The PDK used here is ASAP7 with modified .lib files: the timing, capacitance and power values were changed, while the .lef, .gds and wire RC files are unchanged. All results below are for the modified .lib, and differ from what the original PDK gives.

--- config.mk ---
export PLATFORM = asap7
export DESIGN_NAME = issue_select_ctrl
export DESIGN_NICKNAME = d
export VERILOG_FILES = /design/src/rtl/issue_select_ctrl.sv
export SDC_FILE = /design/constraint.sdc
export NUM_CORES = 1
export LEC_CHECK = 0
export BUFFER_PORTS_ARGS = -buffer_cell BUFx2_ASAP7_75t_R
export CORE_MARGIN = 0.5
export CORE_UTILIZATION = 40
export CORNER = WC
export DETAILED_ROUTE_END_ITERATION = 16
export GPL_TIMING_DRIVEN = 0
export SKIP_CTS_REPAIR_TIMING = 1
export SLEW_MARGIN = 20
export SYNTH_ARGS = -nofsm -noshare
export SYNTH_HDL_FRONTEND = slang
export SYNTH_SLANG_ARGS = --single-unit
export WC_NLDM_LIB_FILES = /design/modified/asap7sc7p5t_AO_RVT_SS_nldm_211120.lib /design/modified/asap7sc7p5t_INVBUF_RVT_SS_nldm_220122.lib /design/modified/asap7sc7p5t_OA_RVT_SS_nldm_211120.lib /design/modified/asap7sc7p5t_SIMPLE_RVT_SS_nldm_211120.lib /design/modified/asap7sc7p5t_SEQ_RVT_SS_nldm_220123.lib
--- constraint.sdc ---
# times in ps, capacitances in fF
create_clock -name clk -period 830 [get_ports clk]
set_input_delay 124.5 -clock clk [delete_from_list [all_inputs] [get_ports clk]]
set_output_delay 124.5 -clock clk [all_outputs]
set_load 5 [all_outputs]
--- src/rtl/issue_select_ctrl.sv ---
// issue_select_ctrl
// Picks a free issue slot for each dispatched micro-op, keeps a pairwise age
// matrix over the slots, grants the oldest ready slot to the single execute
// unit and holds off further grants while a multi-cycle op occupies the unit.
module issue_select_ctrl #(
    parameter int NUM_SLOTS = 8,
    parameter int LAT_W     = 3,
    parameter int IDX_W     = $clog2(NUM_SLOTS)
) (
    input  logic                       clk,
    input  logic                       reset,
    input  logic                       flush_i,
    input  logic [NUM_SLOTS-1:0]       slot_valid_i,
    input  logic [NUM_SLOTS-1:0]       slot_request_i,
    input  logic [NUM_SLOTS*LAT_W-1:0] slot_lat_i,
    output logic [NUM_SLOTS-1:0]       slot_grant_o,
    input  logic                       disp_valid_i,
    output logic                       disp_ready_o,
    output logic [NUM_SLOTS-1:0]       alloc_we_o,
    output logic [IDX_W-1:0]           disp_slot_o,
    output logic                       issue_valid_o,
    output logic [IDX_W-1:0]           issue_slot_o,
    output logic                       fu_busy_o
);

    // older_q[i][j] = 1 : slot i was allocated before slot j. Diagonal unused.
    logic [NUM_SLOTS-1:0][NUM_SLOTS-1:0] older_q, older_d;
    logic [LAT_W-1:0]                    busy_cnt_q, busy_cnt_d;
    logic                                issue_valid_q, issue_valid_d;
    logic [IDX_W-1:0]                    issue_slot_q, issue_slot_d;

    logic [NUM_SLOTS-1:0] free_slots;
    logic [NUM_SLOTS-1:0] eligible;
    logic [NUM_SLOTS-1:0] winner;
    logic                 grant_en;
    logic                 alloc;
    logic [IDX_W-1:0]     grant_idx;
    logic [LAT_W-1:0]     grant_lat;

    assign free_slots   = ~slot_valid_i;
    assign eligible     = slot_request_i & slot_valid_i;
    assign fu_busy_o    = (busy_cnt_q != '0);
    assign disp_ready_o = (|free_slots) & ~flush_i & reset;
    assign alloc        = disp_valid_i & disp_ready_o;
    // reset gates the grant so nothing reaches the slots while the controller is held
    assign grant_en     = ~fu_busy_o & ~flush_i & reset;
    assign slot_grant_o = winner & {NUM_SLOTS{grant_en}};

    assign issue_valid_o = issue_valid_q;
    assign issue_slot_o  = issue_slot_q;

    // Lowest-index free slot; index 0 when the queue is full
    always_comb begin
        disp_slot_o = '0;
        for (int i = NUM_SLOTS - 1; i >= 0; i--) begin
            if (free_slots[i]) disp_slot_o = IDX_W'(i);
        end
    end

    // One-hot write enable to the slot being filled this cycle
    always_comb begin
        alloc_we_o = '0;
        if (alloc) alloc_we_o = NUM_SLOTS'(1) << disp_slot_o;
    end

    // Oldest eligible slot: older than every other eligible slot. Since the
    // matrix never holds both older[i][j] and older[j][i], at most one wins.
    always_comb begin
        winner = '0;
        for (int i = 0; i < NUM_SLOTS; i++) begin
            winner[i] = eligible[i];
            for (int j = 0; j < NUM_SLOTS; j++) begin
                if ((j != i) && eligible[j] && !older_q[i][j]) winner[i] = 1'b0;
            end
        end
    end

    // Encode the granted slot and pick up its latency field
    always_comb begin
        grant_idx = '0;
        grant_lat = '0;
        for (int i = 0; i < NUM_SLOTS; i++) begin
            if (slot_grant_o[i]) begin
                grant_idx = IDX_W'(i);
                grant_lat = slot_lat_i[i*LAT_W +: LAT_W];
            end
        end
    end

    // Next state: age matrix, busy countdown and the registered issue report
    always_comb begin
        older_d       = older_q;
        busy_cnt_d    = busy_cnt_q;
        issue_valid_d = |slot_grant_o;
        issue_slot_d  = grant_idx;
        if (flush_i) begin
            older_d       = '0;
            busy_cnt_d    = '0;
            issue_valid_d = 1'b0;
        end else begin
            // newly allocated slot becomes the youngest
            for (int k = 0; k < NUM_SLOTS; k++) begin
                if (alloc_we_o[k]) begin
                    for (int j = 0; j < NUM_SLOTS; j++) begin
                        older_d[k][j] = 1'b0;
                        if (j != k) older_d[j][k] = 1'b1;
                    end
                end
            end
            // latency 0 behaves as 1, so single-cycle ops never raise busy
            if (|slot_grant_o) begin
                busy_cnt_d = (grant_lat == '0) ? '0 : grant_lat - LAT_W'(1);
            end else if (busy_cnt_q != '0) begin
                busy_cnt_d = busy_cnt_q - LAT_W'(1);
            end
        end
    end

    // State registers; async reset clears any in-flight stall immediately
    always_ff @(posedge clk or negedge reset) begin
        if (!reset) begin
            older_q       <= '0;
            busy_cnt_q    <= '0;
            issue_valid_q <= 1'b0;
            issue_slot_q  <= '0;
        end else begin
            older_q       <= older_d;
            busy_cnt_q    <= busy_cnt_d;
            issue_valid_q <= issue_valid_d;
            issue_slot_q  <= issue_slot_d;
        end
    end

endmodule

--- asap7_excerpts/config.mk ---
# From asap7/config.mk (excerpt)
# A value set with ?= is a default, which the design's own settings replace.
export DONT_USE_CELLS          = *x1p*_ASAP7* *xp*_ASAP7*
export DONT_USE_CELLS          += SDF* ICG*
export IO_PLACER_H             ?= M4
export IO_PLACER_V             ?= M5
export PLACE_DENSITY ?= 0.60
export MIN_ROUTING_LAYER       ?= M2
export MIN_CLK_ROUTING_LAYER   ?= M4
export MAX_ROUTING_LAYER       ?= M7
--- asap7_excerpts/tech.lef ---
# From asap7/lef/asap7_tech_1x_201209.lef (excerpt)
LAYER M1
  TYPE ROUTING ;
  DIRECTION VERTICAL ;
  PITCH 0.036 ;
  WIDTH 0.018 ;
END M1
LAYER M2
  TYPE ROUTING ;
  DIRECTION HORIZONTAL ;
  WIDTH 0.018 ;
  PITCH 0.045 0.036 ;
END M2
LAYER M3
  TYPE ROUTING ;
  DIRECTION VERTICAL ;
  PITCH 0.036 ;
  WIDTH 0.018 ;
END M3
LAYER M4
  TYPE ROUTING ;
  DIRECTION HORIZONTAL ;
  PITCH 0.048 ;
  WIDTH 0.024 ;
END M4
LAYER M5
  TYPE ROUTING ;
  DIRECTION VERTICAL ;
  PITCH 0.048 ;
  WIDTH 0.024 ;
END M5
LAYER M6
  TYPE ROUTING ;
  DIRECTION HORIZONTAL ;
  PITCH 0.064 ;
  WIDTH 0.032 ;
END M6
LAYER M7
  TYPE ROUTING ;
  DIRECTION VERTICAL ;
  PITCH 0.064 ;
  WIDTH 0.032 ;
  TYPE ROUTING ;
  DIRECTION VERTICAL ;
END M7
# From asap7/lef/asap7sc7p5t_28_R_1x_220121a.lef (excerpt)
SITE asap7sc7p5t
  CLASS CORE ;
  SIZE 0.054 BY 0.270 ;
END asap7sc7p5t
--- asap7_excerpts/setRC.tcl ---
# From asap7/setRC.tcl (excerpt)
# kohm/um and fF/um, for estimates until the routed wires are extracted.
set_layer_rc -layer M2 -resistance 4.62311E-02 -capacitance 1.84542E-01
set_layer_rc -layer M3 -resistance 3.63251E-02 -capacitance 1.53955E-01
set_layer_rc -layer M4 -resistance 2.03083E-02 -capacitance 1.89434E-01
set_layer_rc -layer M5 -resistance 1.93005E-02 -capacitance 1.71593E-01
set_layer_rc -layer M6 -resistance 1.18619E-02 -capacitance 1.76146E-01
set_layer_rc -layer M7 -resistance 1.25311E-02 -capacitance 1.47030E-01
set_wire_rc -signal -resistance 3.23151E-02 -capacitance 1.73323E-01
set_wire_rc -clock -resistance 5.13971E-02 -capacitance 1.44549E-01
--- asap7_excerpts/modified/cells.lib ---
/* Modified .lib (not the original ASAP7 values) */
/* Excerpt of the modified library that the flow read. It holds, for a selection of cell families,
   the type with the most total area after synthesis (run 1). It also covers part of the worst setup
   path after layout (run 1). Delay tables are given for some arcs of that path, cut to the rows and
   columns near its slews and loads. Further tables are examples, with their first few index points
   only. Units and nominal conditions, the same in each file, are given once. Everything else is
   left out. */
/* /design/modified/asap7sc7p5t_AO_RVT_SS_nldm_211120.lib (modified) */
library (asap7sc7p5t_AO_RVT_SS_nldm_211120) {
  delay_model : table_lookup;
  capacitive_load_unit (1,ff);
  leakage_power_unit : "1pW";
  time_unit : "1ps";
  voltage_unit : "1V";
  nom_voltage : 0.63;
  lu_table_template (delay_template_7x7_x1) {
    variable_1 : input_net_transition;
    variable_2 : total_output_net_capacitance;
  }
  power_lut_template (power_template_7x7_x1) {
    variable_1 : input_transition_time;
    variable_2 : total_output_net_capacitance;
  }
  cell (AOI21x1_ASAP7_75t_R) {
    area : 0.11664;
    leakage_power () {
      value : 2007.73;
    }
    pin (Y) {
      direction : output;
      function : "(!A1 * !B) + (!A2 * !B)";
      timing () {
        related_pin : "A1";
        timing_sense : negative_unate;
        timing_type : combinational;
        cell_rise (delay_template_7x7_x1) {
          index_1 ("5, 10, 20");
          index_2 ("0.36, 0.72, 1.44");
          values ( \
            "15.0556, 18.1284, 24.0448", \
            "16.5418, 19.6369, 25.6389", \
            "19.3543, 22.6005, 28.6341" \
          );
        }
      }
      internal_power () {
        related_pin : "B";
        when : "(!A1 * !A2)";
        rise_power (power_template_7x7_x1) {
          index_1 ("5, 10");
          index_2 ("0.36, 0.72, 1.44");
          values ( \
            "0.268874, 0.272166, 0.275369", \
            "0.26424, 0.265986, 0.270518" \
          );
        }
      }
    }
    pin (A1) {
      direction : input;
      capacitance : 0.875032;
      rise_capacitance : 0.867688;
      fall_capacitance : 0.875032;
    }
    pin (A2) {
      direction : input;
      capacitance : 0.752549;
      rise_capacitance : 0.752549;
      fall_capacitance : 0.750638;
    }
    pin (B) {
      direction : input;
      capacitance : 0.906397;
      rise_capacitance : 0.906397;
      fall_capacitance : 0.904604;
    }
  }
}
/* /design/modified/asap7sc7p5t_INVBUF_RVT_SS_nldm_220122.lib (modified) */
library (asap7sc7p5t_INVBUF_RVT_SS_nldm_211120) {
  lu_table_template (delay_template_7x7_x1) {
    variable_1 : input_net_transition;
    variable_2 : total_output_net_capacitance;
  }
  cell (BUFx2_ASAP7_75t_R) {
    area : 0.0729;
    leakage_power () {
      value : 1546.44;
    }
    pin (Y) {
      direction : output;
      function : "A";
      timing () {
        related_pin : "A";
        timing_sense : positive_unate;
        timing_type : combinational;
        cell_rise (delay_template_7x7_x1) {
          index_1 ("5, 10, 20, 40, 80");
          index_2 ("1.44, 2.88, 5.76, 11.52");
          values ( \
            "24.6512, 30.0018, 39.7591, 58.6279", \
            "26.5672, 31.9419, 41.5987, 60.55", \
            "30.196, 35.5221, 45.2883, 64.1653", \
            "37.069, 42.4159, 52.1911, 70.9834", \
            "47.3624, 52.8599, 62.7632, 81.688" \
          );
        }
      }
    }
    pin (A) {
      direction : input;
      capacitance : 0.491305;
      rise_capacitance : 0.491305;
      fall_capacitance : 0.491184;
    }
  }
  cell (INVx1_ASAP7_75t_R) {
    area : 0.04374;
    leakage_power () {
      value : 417.223;
    }
    pin (Y) {
      direction : output;
      function : "!A";
      timing () {
        related_pin : "A";
        timing_sense : negative_unate;
        timing_type : combinational;
        cell_rise (delay_template_7x7_x1) {
          index_1 ("20, 40, 80, 160");
          index_2 ("0.72, 1.44");
          values ( \
            "16.2747, 21.4308", \
            "21.5794, 28.704", \
            "28.601, 38.5216", \
            "37.4609, 51.2113" \
          );
        }
      }
    }
    pin (A) {
      direction : input;
      capacitance : 0.590341;
      rise_capacitance : 0.590341;
      fall_capacitance : 0.589674;
    }
  }
}
/* /design/modified/asap7sc7p5t_OA_RVT_SS_nldm_211120.lib (modified) */
library (asap7sc7p5t_OA_RVT_SS_nldm_211120) {
  lu_table_template (delay_template_7x7_x1) {
    variable_1 : input_net_transition;
    variable_2 : total_output_net_capacitance;
  }
  power_lut_template (power_template_7x7_x1) {
    variable_1 : input_transition_time;
    variable_2 : total_output_net_capacitance;
  }
  cell (OA211x2_ASAP7_75t_R) {
    area : 0.11664;
    pin (Y) {
      direction : output;
      function : "(A1 * B * C) + (A2 * B * C)";
      timing () {
        related_pin : "A1";
        timing_sense : positive_unate;
        timing_type : combinational;
        cell_fall (delay_template_7x7_x1) {
          index_1 ("20, 40");
          index_2 ("1.44, 2.88");
          values ( \
            "56.9264, 63.5728", \
            "62.0058, 68.6575" \
          );
        }
      }
    }
    pin (A1) {
      direction : input;
      capacitance : 0.402741;
      rise_capacitance : 0.400548;
      fall_capacitance : 0.402741;
    }
    pin (A2) {
      direction : input;
      capacitance : 0.428449;
      rise_capacitance : 0.428449;
      fall_capacitance : 0.428048;
    }
    pin (B) {
      direction : input;
      capacitance : 0.324798;
      rise_capacitance : 0.324798;
      fall_capacitance : 0.320342;
    }
    pin (C) {
      direction : input;
      capacitance : 0.333889;
      rise_capacitance : 0.333889;
      fall_capacitance : 0.327759;
    }
  }
  cell (OAI21x1_ASAP7_75t_R) {
    area : 0.11664;
    leakage_power () {
      value : 1221.89;
    }
    pin (Y) {
      direction : output;
      function : "(!A1 * !A2) + (!B)";
      internal_power () {
        related_pin : "B";
        when : "(!A1 * A2)";
        rise_power (power_template_7x7_x1) {
          index_1 ("5, 10, 20");
          index_2 ("0.72, 1.44");
          values ( \
            "0.372248, 0.376905", \
            "0.365631, 0.370278", \
            "0.356708, 0.362968" \
          );
        }
      }
    }
    pin (A1) {
      direction : input;
      capacitance : 0.915134;
      rise_capacitance : 0.915134;
      fall_capacitance : 0.906447;
    }
    pin (A2) {
      direction : input;
      capacitance : 0.778187;
      rise_capacitance : 0.778187;
      fall_capacitance : 0.776524;
    }
    pin (B) {
      direction : input;
      capacitance : 1.03913;
      rise_capacitance : 1.03831;
      fall_capacitance : 1.03913;
    }
  }
}
/* /design/modified/asap7sc7p5t_SIMPLE_RVT_SS_nldm_211120.lib (modified) */
library (asap7sc7p5t_SIMPLE_RVT_SS_nldm_211120) {
  lu_table_template (delay_template_7x7_x1) {
    variable_1 : input_net_transition;
    variable_2 : total_output_net_capacitance;
  }
  cell (AND3x1_ASAP7_75t_R) {
    area : 0.08748;
    leakage_power () {
      value : 1537.96;
    }
    pin (Y) {
      direction : output;
      function : "(A * B * C)";
      timing () {
        related_pin : "A";
        timing_sense : positive_unate;
        timing_type : combinational;
        cell_rise (delay_template_7x7_x1) {
          index_1 ("5, 10, 20");
          index_2 ("0.72, 1.44");
          values ( \
            "40.7774, 48.1954", \
            "42.3166, 49.6909", \
            "45.8448, 53.2408" \
          );
        }
      }
    }
    pin (A) {
      direction : input;
      capacitance : 0.609021;
      rise_capacitance : 0.607221;
      fall_capacitance : 0.609021;
    }
    pin (B) {
      direction : input;
      capacitance : 0.567358;
      rise_capacitance : 0.567358;
      fall_capacitance : 0.557202;
    }
    pin (C) {
      direction : input;
      capacitance : 0.566481;
      rise_capacitance : 0.566481;
      fall_capacitance : 0.554363;
    }
  }
  cell (NAND2x1_ASAP7_75t_R) {
    area : 0.08748;
    leakage_power () {
      value : 948.507;
    }
    pin (Y) {
      direction : output;
      function : "(!A) + (!B)";
      timing () {
        related_pin : "A";
        timing_sense : negative_unate;
        timing_type : combinational;
        cell_fall (delay_template_7x7_x1) {
          index_1 ("40, 80, 160");
          index_2 ("1.44, 2.88, 5.76");
          values ( \
            "20.1866, 26.7384, 38.34", \
            "25.8713, 33.913, 47.3466", \
            "32.9738, 43.8437, 60.8971" \
          );
        }
      }
    }
    pin (A) {
      direction : input;
      capacitance : 0.961895;
      rise_capacitance : 0.961895;
      fall_capacitance : 0.928117;
    }
    pin (B) {
      direction : input;
      capacitance : 0.961422;
      rise_capacitance : 0.961326;
      fall_capacitance : 0.961422;
    }
  }
  cell (NOR3x1_ASAP7_75t_R) {
    area : 0.16038;
    leakage_power () {
      value : 1419.65;
    }
    pin (Y) {
      direction : output;
      function : "(!A * !B * !C)";
      timing () {
        related_pin : "A";
        timing_sense : negative_unate;
        timing_type : combinational;
        cell_rise (delay_template_7x7_x1) {
          index_1 ("5, 10");
          index_2 ("0.72, 1.44");
          values ( \
            "11.9508, 16.092", \
            "12.8673, 17.0534" \
          );
        }
      }
    }
    pin (A) {
      direction : input;
      capacitance : 1.31085;
      rise_capacitance : 1.31085;
      fall_capacitance : 1.30587;
    }
    pin (B) {
      direction : input;
      capacitance : 1.27067;
      rise_capacitance : 1.23258;
      fall_capacitance : 1.27067;
    }
    pin (C) {
      direction : input;
      capacitance : 1.22285;
      rise_capacitance : 1.17729;
      fall_capacitance : 1.22285;
    }
  }
  cell (OR3x1_ASAP7_75t_R) {
    area : 0.08748;
    leakage_power () {
      value : 1538.23;
    }
    pin (Y) {
      direction : output;
      function : "(A) + (B) + (C)";
    }
    pin (A) {
      direction : input;
      capacitance : 0.444835;
      rise_capacitance : 0.444835;
      fall_capacitance : 0.444236;
    }
    pin (B) {
      direction : input;
      capacitance : 0.413831;
      rise_capacitance : 0.40849;
      fall_capacitance : 0.413831;
    }
    pin (C) {
      direction : input;
      capacitance : 0.414253;
      rise_capacitance : 0.407017;
      fall_capacitance : 0.414253;
    }
  }
  cell (OR5x1_ASAP7_75t_R) {
    area : 0.11664;
    pin (Y) {
      direction : output;
      function : "(A) + (B) + (C) + (D) + (E)";
      timing () {
        related_pin : "C";
        timing_sense : positive_unate;
        timing_type : combinational;
        cell_fall (delay_template_7x7_x1) {
          index_1 ("10, 20, 40");
          index_2 ("0.72, 1.44");
          values ( \
            "58.7166, 64.8086", \
            "60.311, 66.3873", \
            "63.2214, 69.3159" \
          );
        }
      }
    }
    pin (A) {
      direction : input;
      capacitance : 0.391277;
      rise_capacitance : 0.391277;
      fall_capacitance : 0.389591;
    }
    pin (B) {
      direction : input;
      capacitance : 0.352139;
      rise_capacitance : 0.347087;
      fall_capacitance : 0.352139;
    }
    pin (C) {
      direction : input;
      capacitance : 0.350887;
      rise_capacitance : 0.344312;
      fall_capacitance : 0.350887;
    }
    pin (D) {
      direction : input;
      capacitance : 0.351924;
      rise_capacitance : 0.344179;
      fall_capacitance : 0.351924;
    }
    pin (E) {
      direction : input;
      capacitance : 0.382053;
      rise_capacitance : 0.373506;
      fall_capacitance : 0.382053;
    }
  }
  cell (TIEHIx1_ASAP7_75t_R) {
    area : 0.04374;
    leakage_power () {
      value : 0.914101;
    }
    pin (H) {
      direction : output;
      function : "1";
    }
  }
  cell (XNOR2x2_ASAP7_75t_R) {
    area : 0.16038;
    leakage_power () {
      value : 2427.17;
    }
    pin (Y) {
      direction : output;
      function : "(A * B) + (!A * !B)";
      timing () {
        related_pin : "A";
        timing_sense : positive_unate;
        timing_type : combinational;
        when : "B";
        cell_rise (delay_template_7x7_x1) {
          index_1 ("5, 10, 20");
          index_2 ("1.44, 2.88, 5.76");
          values ( \
            "51.5614, 61.0771, 77.5186", \
            "53.7013, 63.2203, 79.6634", \
            "57.9187, 67.4203, 83.8685" \
          );
        }
      }
    }
    pin (A) {
      direction : input;
      capacitance : 0.929257;
      rise_capacitance : 0.928418;
      fall_capacitance : 0.929257;
    }
    pin (B) {
      direction : input;
      capacitance : 0.884555;
      rise_capacitance : 0.884555;
      fall_capacitance : 0.796857;
    }
  }
}
/* /design/modified/asap7sc7p5t_SEQ_RVT_SS_nldm_220123.lib (modified) */
library (asap7sc7p5t_SEQ_RVT_SS_nldm_220123) {
  lu_table_template (delay_template_7x7) {
    variable_1 : input_net_transition;
    variable_2 : total_output_net_capacitance;
  }
  power_lut_template (passive_power_template_7x1) {
    variable_1 : input_transition_time;
  }
  cell (DFFASRHQNx1_ASAP7_75t_R) {
    area : 0.37908;
    leakage_power () {
      value : 3443.78;
    }
    pin (QN) {
      direction : output;
      function : "IQN";
      timing () {
        related_pin : "CLK";
        timing_sense : non_unate;
        timing_type : rising_edge;
        cell_rise (delay_template_7x7) {
          index_1 ("5, 10, 20");
          index_2 ("0.72, 1.44");
          values ( \
            "76.9193, 85.2127", \
            "78.7982, 87.1066", \
            "82.5908, 90.9072" \
          );
        }
      }
    }
    pin (CLK) {
      direction : input;
      capacitance : 0.416623;
      rise_capacitance : 0.416623;
      fall_capacitance : 0.41606;
      internal_power () {
        when : "(!D * !RESETN * !SETN * !QN)";
        rise_power (passive_power_template_7x1) {
          index_1 ("5, 10");
          values ( \
            "0.244108, 0.2423" \
          );
        }
      }
    }
    pin (D) {
      direction : input;
      capacitance : 0.506699;
      rise_capacitance : 0.506699;
      fall_capacitance : 0.500825;
    }
    pin (RESETN) {
      direction : input;
      capacitance : 0.675864;
      rise_capacitance : 0.675864;
      fall_capacitance : 0.673023;
    }
    pin (SETN) {
      direction : input;
      capacitance : 0.985354;
      rise_capacitance : 0.985354;
      fall_capacitance : 0.984864;
    }
    ff (IQN,IQNN) {
      clear : "!SETN";
      clocked_on : "CLK";
      next_state : "!D";
      preset : "!RESETN";
    }
  }
}
The following results are with the modified .lib, not the original.
; ---- Cells and area after synthesis (run 1), for the excerpt's cell types
[synth_cells_by_type]
columns = cell_type, count, total_area_um2
row1 = DFFASRHQNx1, 63, 23.882
row2 = OAI21x1, 33, 3.849
row3 = AOI21x1, 32, 3.732
row4 = NAND2x1, 20, 1.750
row5 = BUFx2, 20, 1.458
row6 = INVx1, 30, 1.312
row7 = OR3x1, 13, 1.137
row8 = AND3x1, 9, 0.787
row9 = OA211x2, 6, 0.700
row10 = OR5x1, 4, 0.467
row11 = NOR3x1, 2, 0.321
row12 = XNOR2x2, 1, 0.160
row13 = TIEHIx1, 1, 0.044
row14 = types not in the excerpt (27), 100, 11.737
row15 = all cells, 334, 51.336

; ---- Cell delays on the worst setup path of the routed design (run 1)
; With extracted wires. A load is pins plus wire; the timer also models wire resistance, so a delay can differ from the table's value at that load.
[layout_launch]
path_type = input -> output
port_arrival_ps = 124.5
[layout_path_arcs]
columns = cell_type, arc, edges, input_wire_delay_ps, input_slew_ps, load_cap_fF, arc_delay_ps
row1 = BUFx2, A->Y, rise->rise, 0.0, 0.1, 3.75, 30.7
row2 = BUFx2, A->Y, rise->rise, 0.9, 33.9, 8.03, 57.1
row3 = NAND2x1, A->Y, rise->fall, 0.7, 65.7, 2.27, 28.1
row4 = OA211x2, A1->Y, fall->fall, 0.1, 35.6, 0.54, 56.7
row5 = BUFx2, A->Y, fall->fall, 0.0, 21.7, 1.98, 35.6
row6 = OR5x1, C->Y, fall->fall, 0.1, 17.9, 1.03, 62.6
row7 = OR2x2, B->Y, fall->fall, 0.1, 25.1, 0.54, 31.9
row8 = BUFx2, A->Y, fall->fall, 0.0, 11.2, 11.64, 56.9
row9 = INVx1, A->Y, fall->rise, 0.3, 68.9, 0.51, 24.0
row10 = BUFx2, A->Y, rise->rise, 0.0, 28.3, 1.05, 31.6
row11 = BUFx2, A->Y, rise->rise, 0.1, 14.3, 5.10, 40.8
[layout_capture]
arrival_ps = 583.3
required_ps = 705.5
setup_slack_ps = 122.2

The following results are with the modified .lib, not the original.
==> impl_metrics.toml, run 1 <==
[run_status]
outcome = "completed"

[floorplan]
ioPinCount = 69
dieWidth_um = 12.3
initial_core_util_pct = 41.1
rows = 41
die_y_um = 12.3
dieArea_sq_um = 152
coreArea_sq_um = 125

[synth]
avgSynthCellArea_sq_um = 0.154
synth_top_area_share_pct = 46.5
synth.area.top_cells = "DFFASRHQNx1 47%, OAI21x1 7.5%, AOI21x1 7.3%"
netlist_area_sq_um = 51.3
synth_largest_area_cell = "DFFASRHQNx1"
netlist_instances = 334
synth_seq_cells = 63
synthArstFlopShare_pct = 100
yosysWarningCount = 1
ys.flop_type = "DFFASRHQNx1"
seq_area_frac_synth_pct = 46.5
ys_types = 40

[setup_path]
path_delay_family = "buffers and inverters"
crit_arrival_ps = 583
crit_chain = "BUFx2 > BUFx2 > NAND2x1 > OA211x2 > BUFx2 > OR5x1 > OR2x2 > BUFx2 > INVx1 > BUFx2 > BUFx2"
worstSetupStartpointType = "input port"
path_max_fanout = 10
end_kind = "primary output"
path_class = "input port to primary output"
slowest_stage = "OR5x1"
required_ps = 706
cp_common_cell = "BUFx2"
slowest_delay_ps = 63
path_buf_inv = 7

[clock_tree]
cts-root-buf = "BUFx4"
clock_path_buffers = 2
htree_num_levels = 3
cts.sinks = 63
worstSkewPairLatency_ps = 93
cts_tree = "built"
clkTransAtPathRegs_ps = 34
numCtsBuffers = 9

[route]
via_per_inst = 7.32
routed-via-count = 4108
drtIter0Drc = 92
routed_wirelength_um = 1380
wl_per_cell_um = 2.45
drc_errors = 0
ant_nets = 0
drtPass1Iterations = 3

[min_path]
hold_class = "input port to asynchronous set/reset pin"

[pwr]
peakVddDrop_mv = 2.38
report.power.total_w = 0.000153
power.density_mw_per_mm2 = 2410
p_leak_nw = 597

[cells_and_area]
drive_gt1_share_pct = 35.1
fin_cells = 561
n_fill_cell = 709
nets = 518
syn_to_final_growth_pct = 23.6
regArea_sq_um = 23.9
diodes = 0
multi_input_area_sq_um = 23.5

[sta]
tightest_slew_ps = 157
rsz0062_at_grt = "false"
setup_viol_count_final = 0
period_needed_ps = 708
max_freq_mhz = 1410
hold_viol = 0
fin_crit_sh_pct = 85.3
tns_ps = 0
slew_viol_final = 0
finalClockSkew_ps = 6.28
relSlewSlack_pct = 50.9

[global_route]
grt-ovfl-total = 0
grt_pass1_vias = 3665
grt_usage_pct = 11.4
grt_pass1_wl_um = 2040
grt_max_degree = 32

[placed_design]
place_inst = 545
gp_congestion = 0.572
port-buffer-count = 65
dp_hpwl_um = 1010

[job]
max-cap-violations = 0
-- worst paths after layout --
kind                            cells past startpoint  slack [ps]                 startpoint                   endpoint
worst max register to register                     11         151  busy_cnt_q[0]$_DFFE_PN0P_  busy_cnt_q[2]$_DFFE_PN0P_
min in group clk                                    1          83    older_q[31]$_DFFE_PN0P_    older_q[31]$_DFFE_PN0P_
max in group asynchronous                           3         680                      reset    older_q[39]$_DFFE_PN0P_
worst min-delay path                                1          29                      reset  issue_slot_o[2]$_DFF_PN0_
worst max-delay path                               11         122            slot_valid_i[2]              alloc_we_o[5]
worst min register to register                      1          83    older_q[31]$_DFFE_PN0P_    older_q[31]$_DFFE_PN0P_
-- per-stage QoR --
step                instance area (sq um)  util [%]  setup WS [ps]  hold slack [ps]
global route                         63.5      50.8            110             21.4
CTS                                  63.5      50.8            125             25.9
finish                               63.5      50.8            122             28.6
floorplan                            54.0         -            159             79.7
global placement                     61.2      49.0          -77.3             82.0
detailed placement                   61.8      49.5            114             83.9
-- report_power, final --
group | internal (W) | switching, W
clock | 0.0000212 | 0.0000259
sequential | 0.0000503 | 0.00000243
combinational | 0.0000266 | 0.0000260
total | 0.0000981 | 0.0000544
-- cell usage in the layout (no fill, tap or decap), drive strengths merged, types with 2 or more instances in the layout --
cell | netlist | final
AND3 | 11 | 11
TIEHI | 1 | 63
AO221 | 4 | 4
OA21 | 7 | 7
AOI21 | 32 | 32
AOI211 | 2 | 2
OR2 | 3 | 3
AO33 | 21 | 21
OR4 | 6 | 6
AND4 | 5 | 5
OR3 | 13 | 13
BUF | 26 | 104
NOR3 | 2 | 2
NOR2 | 3 | 3
AO21 | 16 | 16
OA211 | 6 | 6
DFFASRHQN | 63 | 63
AND2 | 8 | 8
OAI21 | 33 | 33
AND5 | 4 | 4
OR5 | 4 | 4
INV | 37 | 42
NAND2 | 20 | 20
-- layer usage --
layer / wire [um] / part of all wire [%] / track usage (%) / up-vias
M1: - / - / - / 1442
M2: 489 / 36 / 26.0 / 2310
M3: 693 / 50 / 23.6 / 316
M4: 155 / 11 / 2.94 / 40
M5: 37 / 2.7 / 3.45 / 0
M6: 0 / 0 / 0 / 0
M7: 0 / 0 / 0 / -
-- registers in the layout, indices dropped and copies added, names as in the netlist --
| signal | count |
|---|---|
| older_q | 56 |
| busy_cnt_q | 3 |
| issue_slot_o | 3 |
| issue_valid_o | 1 |
-- final cells by class --
type | count | share of cell area (%)
Tap cell | 82 | 3.77
Clock inverter | 5 | 0.551
Inverter | 37 | 2.78
Multi-Input combinational cell | 207 | 37.0
Sequential cell | 63 | 37.6
Clock buffer | 11 | 1.98
Tie cell | 63 | 4.34
Timing Repair Buffer | 67 | 8.52
Buffer | 26 | 3.40
-- synth_stat cells (6+ instances only) --
cell	number
OA211x2	6
OR4x1	6
OA21x2	7
AO33x2	21
AND3x1	9
AND2x2	7
OR3x1	13
OAI21x1	33
BUFx2	20
AOI21x1	32
AO21x1	15
NAND2x1	20
DFFASRHQNx1	63
INVx1	30
-- logic make-up (layout without fill, tap and decap cells) --
kind of cell              Yosys count  after routing  synth area share (%)
xor gates and xnor gates            1              1                 0.312
buffers and inverters              63            146                  7.64
DFF                                63             63                  46.5
AOI/OAI and AO/OA                 126            126                  29.9
and+or+nand+nor                    80             80                  15.5
other                               1             63                0.0852
(Power assumes the default switching activity.)
==> run 2: changes to the inputs <==
--- a/config.mk
+++ b/config.mk
@@ -5,12 +5,14 @@
 export SDC_FILE = /design/constraint.sdc
 export NUM_CORES = 1
 export LEC_CHECK = 0
+export ABC_CLOCK_PERIOD_IN_PS = 830
 export BUFFER_PORTS_ARGS = -buffer_cell BUFx2_ASAP7_75t_R
 export CORE_MARGIN = 0.5
-export CORE_UTILIZATION = 40
+export CORE_UTILIZATION = 57
 export CORNER = WC
 export DETAILED_ROUTE_END_ITERATION = 16
 export GPL_TIMING_DRIVEN = 0
+export PLACE_DENSITY = 0.82
 export SKIP_CTS_REPAIR_TIMING = 1
 export SLEW_MARGIN = 20
 export SYNTH_ARGS = -nofsm -noshare
The following results are with the modified .lib, not the original.
==> impl_metrics.toml, run 2 (same netlist as run 1, synthesis figures left out) <==
[pwr]
power.density_mw_per_mm2 = 2400
p_leak_nw = 597
report.power.total_w = 0.000152
peakVddDrop_mv = 1.77

[job]
max-cap-violations = 0

[clock_tree]
htree_num_levels = 3
clkTransAtPathRegs_ps = 52
numCtsBuffers = 9
cts.sinks = 63
clock_path_buffers = 2
cts_tree = "built"
cts-root-buf = "BUFx2"
worstSkewPairLatency_ps = 98

[sta]
hold_viol = 0
tns_ps = 0
tightest_slew_ps = 164
finalClockSkew_ps = 9.01
fin_crit_sh_pct = 86.0
setup_viol_count_final = 0
relSlewSlack_pct = 48.8
slew_viol_final = 0
period_needed_ps = 714
max_freq_mhz = 1400
rsz0062_at_grt = "false"

[floorplan]
coreArea_sq_um = 89.3
rows = 35
dieArea_sq_um = 110
die_y_um = 10.5
initial_core_util_pct = 57.5
dieWidth_um = 10.5
ioPinCount = 69

[placed_design]
dp_hpwl_um = 930
place_inst = 533
placed_cell_area_sq_um = 61.5
gp_congestion = 0.618
port-buffer-count = 65

[cells_and_area]
fin_cells = 549
final_cell_area_sq_um = 63.1
regArea_sq_um = 23.9
regMostFlops = "older_q"
n_fill_cell = 474
drive_gt1_share_pct = 35.1
nets = 518
multi_input_area_sq_um = 23.5
layout_commonest_cell = "BUFx2"
largest_register_ffs = 56
syn_to_final_growth_pct = 22.9
most-common-layout-cells = "93 x BUFx2, 63 x DFFASRHQNx1, 63 x TIEHIx1"
diodes = 0

[setup_path]
end_kind = "primary output"
worstSetupStartpointType = "input port"
required_ps = 706
path_class = "input port to primary output"
critPathLaunch = "slot_valid_i[2]"
crit_arrival_ps = 590
reg2reg_to = "busy_cnt_q[2]$_DFFE_PN0P_"
path_max_fanout = 10
rrSetupSlack_ps = 162
r2r_start = "busy_cnt_q[0]$_DFFE_PN0P_"
reg2reg_depth = 11

[global_route]
grt_pass1_wl_um = 1880
grt_usage_pct = 14.0
grt_pass1_vias = 3659
grt-ovfl-total = 0
grt_max_degree = 32

[route]
wl_per_cell_um = 2.22
ant_nets = 0
via_per_inst = 7.48
routed_wirelength_um = 1220
routed-via-count = 4109
drc_errors = 0
drtPass1Iterations = 4
drtIter0Drc = 144

[min_path]
hold_class = "input port to asynchronous set/reset pin"

[run_status]
outcome = "completed"
-- run 2: changes by cell type in the layout (fill, tap and decap cells not counted), sizes merged --
cell and delta:
BUF +1, INV -1
-- run 2: through the flow --
step                      util [%]  setup WS, ps  hold WS [ps]
after floorplan                  -           159          79.7
after global placement        68.1         -63.2          82.2
after detailed placement      68.9           114          83.3
after CTS                     70.7           125          19.1
after global routing          70.7           109          12.1
final                         70.7           116          18.5
-- run 2: how the worst max path moves through the flow --
stage	to	slack (ps)	depth (start not counted)
after floorplan	busy_cnt_q[2]$_DFFE_PN0P_	159	10
after global placement	busy_cnt_q[2]$_DFFE_PN0P_	-63	11
after detailed placement	busy_cnt_q[2]$_DFFE_PN0P_	114	12
after CTS	alloc_we_o[5]	125	11
after global routing	alloc_we_o[7]	109	10
final	alloc_we_o[4]	116	11
-- run 2: metal layers --
metal | part of all wire [%] | vias up | routed length (um) | global-route usage [%]
M3 | 52 | 394 | 629 | 29.2
M4 | 15 | 53 | 186 | 3.64
M5 | 2.4 | 0 | 29 | 3.62
M2 | 31 | 2220 | 375 | 32.3
M6 | 0 | 0 | 0 | 0
M1 | - | 1442 | - | -
M7 | 0 | - | 0 | 0
-- run 2: report_power, final --
part | internal, W | total, W | leakage (nW) | switching [W]
combinational | 0.0000266 | 0.0000529 | 478 | 0.0000258
sequential | 0.0000501 | 0.0000526 | 98.7 | 0.00000237
clock | 0.0000207 | 0.0000461 | 20.8 | 0.0000254
-- run 2: final cells by class --
class	count	area share (%)
tie	63	4.37
sequential	63	37.8
inverter	37	2.80
tap	70	3.23
timing repair buffer	67	8.57
clock inverter	4	0.393
multi-input combinational	207	37.2
buffer	26	3.42
clock buffer	12	2.15
-- run 2: critical path, stage by stage --
cell	delay, ps
BUFx2	31
BUFx2	58
NAND2x1	28
OA211x2	56
BUFx2	36
OR5x1	66
OR2x2	33
BUFx2	55
INVx1	24
BUFx2	30
BUFx2	40
==> run 3: changes to the inputs <==
--- a/config.mk
+++ b/config.mk
@@ -7,9 +7,11 @@
 export LEC_CHECK = 0
 export ABC_CLOCK_PERIOD_IN_PS = 830
 export BUFFER_PORTS_ARGS = -buffer_cell BUFx2_ASAP7_75t_R
+export CORE_ASPECT_RATIO = 1.25
 export CORE_MARGIN = 0.5
 export CORE_UTILIZATION = 57
 export CORNER = WC
+export CTS_CLUSTER_SIZE = 28
 export DETAILED_ROUTE_END_ITERATION = 16
 export GPL_TIMING_DRIVEN = 0
 export PLACE_DENSITY = 0.82
The following results are with the modified .lib, not the original.
==> impl_metrics.toml, run 3 (same netlist as run 1, synthesis figures left out) <==
[cells_and_area]
final_cell_area_sq_um = 63.2
most-common-layout-cells = "94 x BUFx2, 63 x DFFASRHQNx1, 63 x TIEHIx1"
n_fill_cell = 498
post-route-util_pct = 71.2
syn_to_final_growth_pct = 23.1
nets = 518
diodes = 0
drive_gt1_share_pct = 35.1
largest_register_ffs = 56
layout_commonest_cell = "BUFx2"
regMostFlops = "older_q"

[setup_path]
required_ps = 706
r2r_start = "busy_cnt_q[0]$_DFFE_PN0P_"
path_class = "input port to primary output"
reg2reg_depth = 11
reg2reg_to = "busy_cnt_q[2]$_DFFE_PN0P_"
end_kind = "primary output"
worstSetupStartpointType = "input port"
path_max_fanout = 10
crit_arrival_ps = 593
rrSetupSlack_ps = 166

[job]
max-cap-violations = 0

[pwr]
p_int_w = 0.0000950
switching_share_pct = 35.1
power_frac_seq_pct = 35.7
combinationalPowerShare_pct = 35.9
switching_power_w = 0.0000517
peakVddDrop_mv = 1.31
p_leak_nw = 594
power.density_mw_per_mm2 = 2330
clockPowerShare_pct = 28.4

[route]
routed_wirelength_um = 1190
routed-via-count = 4115
via_per_inst = 7.39
drtIter0Drc = 97
drtPass1Iterations = 4
wl_per_cell_um = 2.14
ant_nets = 0
drc_errors = 0

[global_route]
grt_usage_pct = 14.1
grt_pass1_vias = 3772
grt_pass1_wl_um = 1890
grt_max_degree = 31
grt-ovfl-total = 0

[placed_design]
gp_congestion = 0.560
pre_cts_ws_ps = 116
dp_hpwl_um = 923
port-buffer-count = 65
placed_cell_area_sq_um = 61.7

[clock_tree]
cts.sinks = 63
worstSkewPairLatency_ps = 97
cts-root-buf = "BUFx2"
htree_num_levels = 3
numCtsBuffers = 9
clkTransAtPathRegs_ps = 46
cts_tree = "built"
clock_path_buffers = 2

[floorplan]
coreArea_sq_um = 88.7
dieArea_sq_um = 110
rows = 39
dieWidth_um = 9.49
ioPinCount = 69
die_y_um = 11.6
initial_core_util_pct = 57.9

[sta]
relSlewSlack_pct = 53.2
setup_slack_ps = 113
whs_ps = 22.7
max_freq_mhz = 1390
hold_viol = 0
rsz0062_at_grt = "false"
slew_viol_final = 0
finalClockSkew_ps = 9.46
setup_viol_count_final = 0
tightest_slew_ps = 150
period_needed_ps = 717
tns_ps = 0
fin_crit_sh_pct = 86.4

[run_status]
outcome = "completed"

[min_path]
hold_class = "input port to asynchronous set/reset pin"
run 3: cell count changes in the layout (fill, tap and decap cells not counted), sizes merged:
cell	before	now
INV	41	40
BUF	105	106
run 3: cell type report:
type	count	area [sq um]	area share [%]
flip-flops and latches	63	23.9	37.8
multi-input cells	207	23.5	37.2
repair buffers	67	5.41	8.56
tie cells	63	2.76	4.36
well taps	78	2.27	3.60
plain buffers	26	2.16	3.42
inverters	37	1.76	2.79
clock buffers	13	1.25	1.98
clock inverters	3	0.190	0.300
run 3: per-stage QoR:
step	power, W	instances
floorplan	0.0000949	396
global placement	0.000105	539
detailed placement	0.000107	541
CTS	0.000147	557
global route	0.000152	557
finish	0.000147	557
run 3: metal layers:
layer / wire length [um] / global-route usage [%] / vias to the layer above
M1: - / - / 1442
M2: 338 / 30.0 / 2223
M3: 639 / 30.5 / 398
M4: 181 / 5.09 / 52
M5: 34 / 3.71 / 0
M6: 0 / 0 / 0
M7: 0 / 0 / -
run 3: critical path, cell delays in order:
cell and delay, ps:
BUFx3 35, INVx1 28, OA211x2 55, OA211x2 54, BUFx2 37, OR5x1 64, OR2x2 32, BUFx2 57
INVx1 28, BUFx2 33, BUFx2 40
run 3: worst max path at each step:
stage,start,to,depth (start not counted)
floorplan,flush_i,busy_cnt_q[2]$_DFFE_PN0P_,10
detailed placement,reset,busy_cnt_q[2]$_DFFE_PN0P_,12
global placement,reset,busy_cnt_q[2]$_DFFE_PN0P_,11
finish,slot_valid_i[6],alloc_we_o[4],11
global route,slot_valid_i[6],alloc_we_o[4],11
CTS,slot_valid_i[6],alloc_we_o[4],11
run 3: power groups by stage:
stage | clock network, W | registers [W] | logic (W)
after floorplan | 0 | 0.0000539 | 0.0000410
after global placement | 0 | 0.0000541 | 0.0000513
after detailed placement | 0 | 0.0000542 | 0.0000524
after CTS | 0.0000419 | 0.0000527 | 0.0000526
after global routing | 0.0000448 | 0.0000528 | 0.0000547
final | 0.0000418 | 0.0000526 | 0.0000528
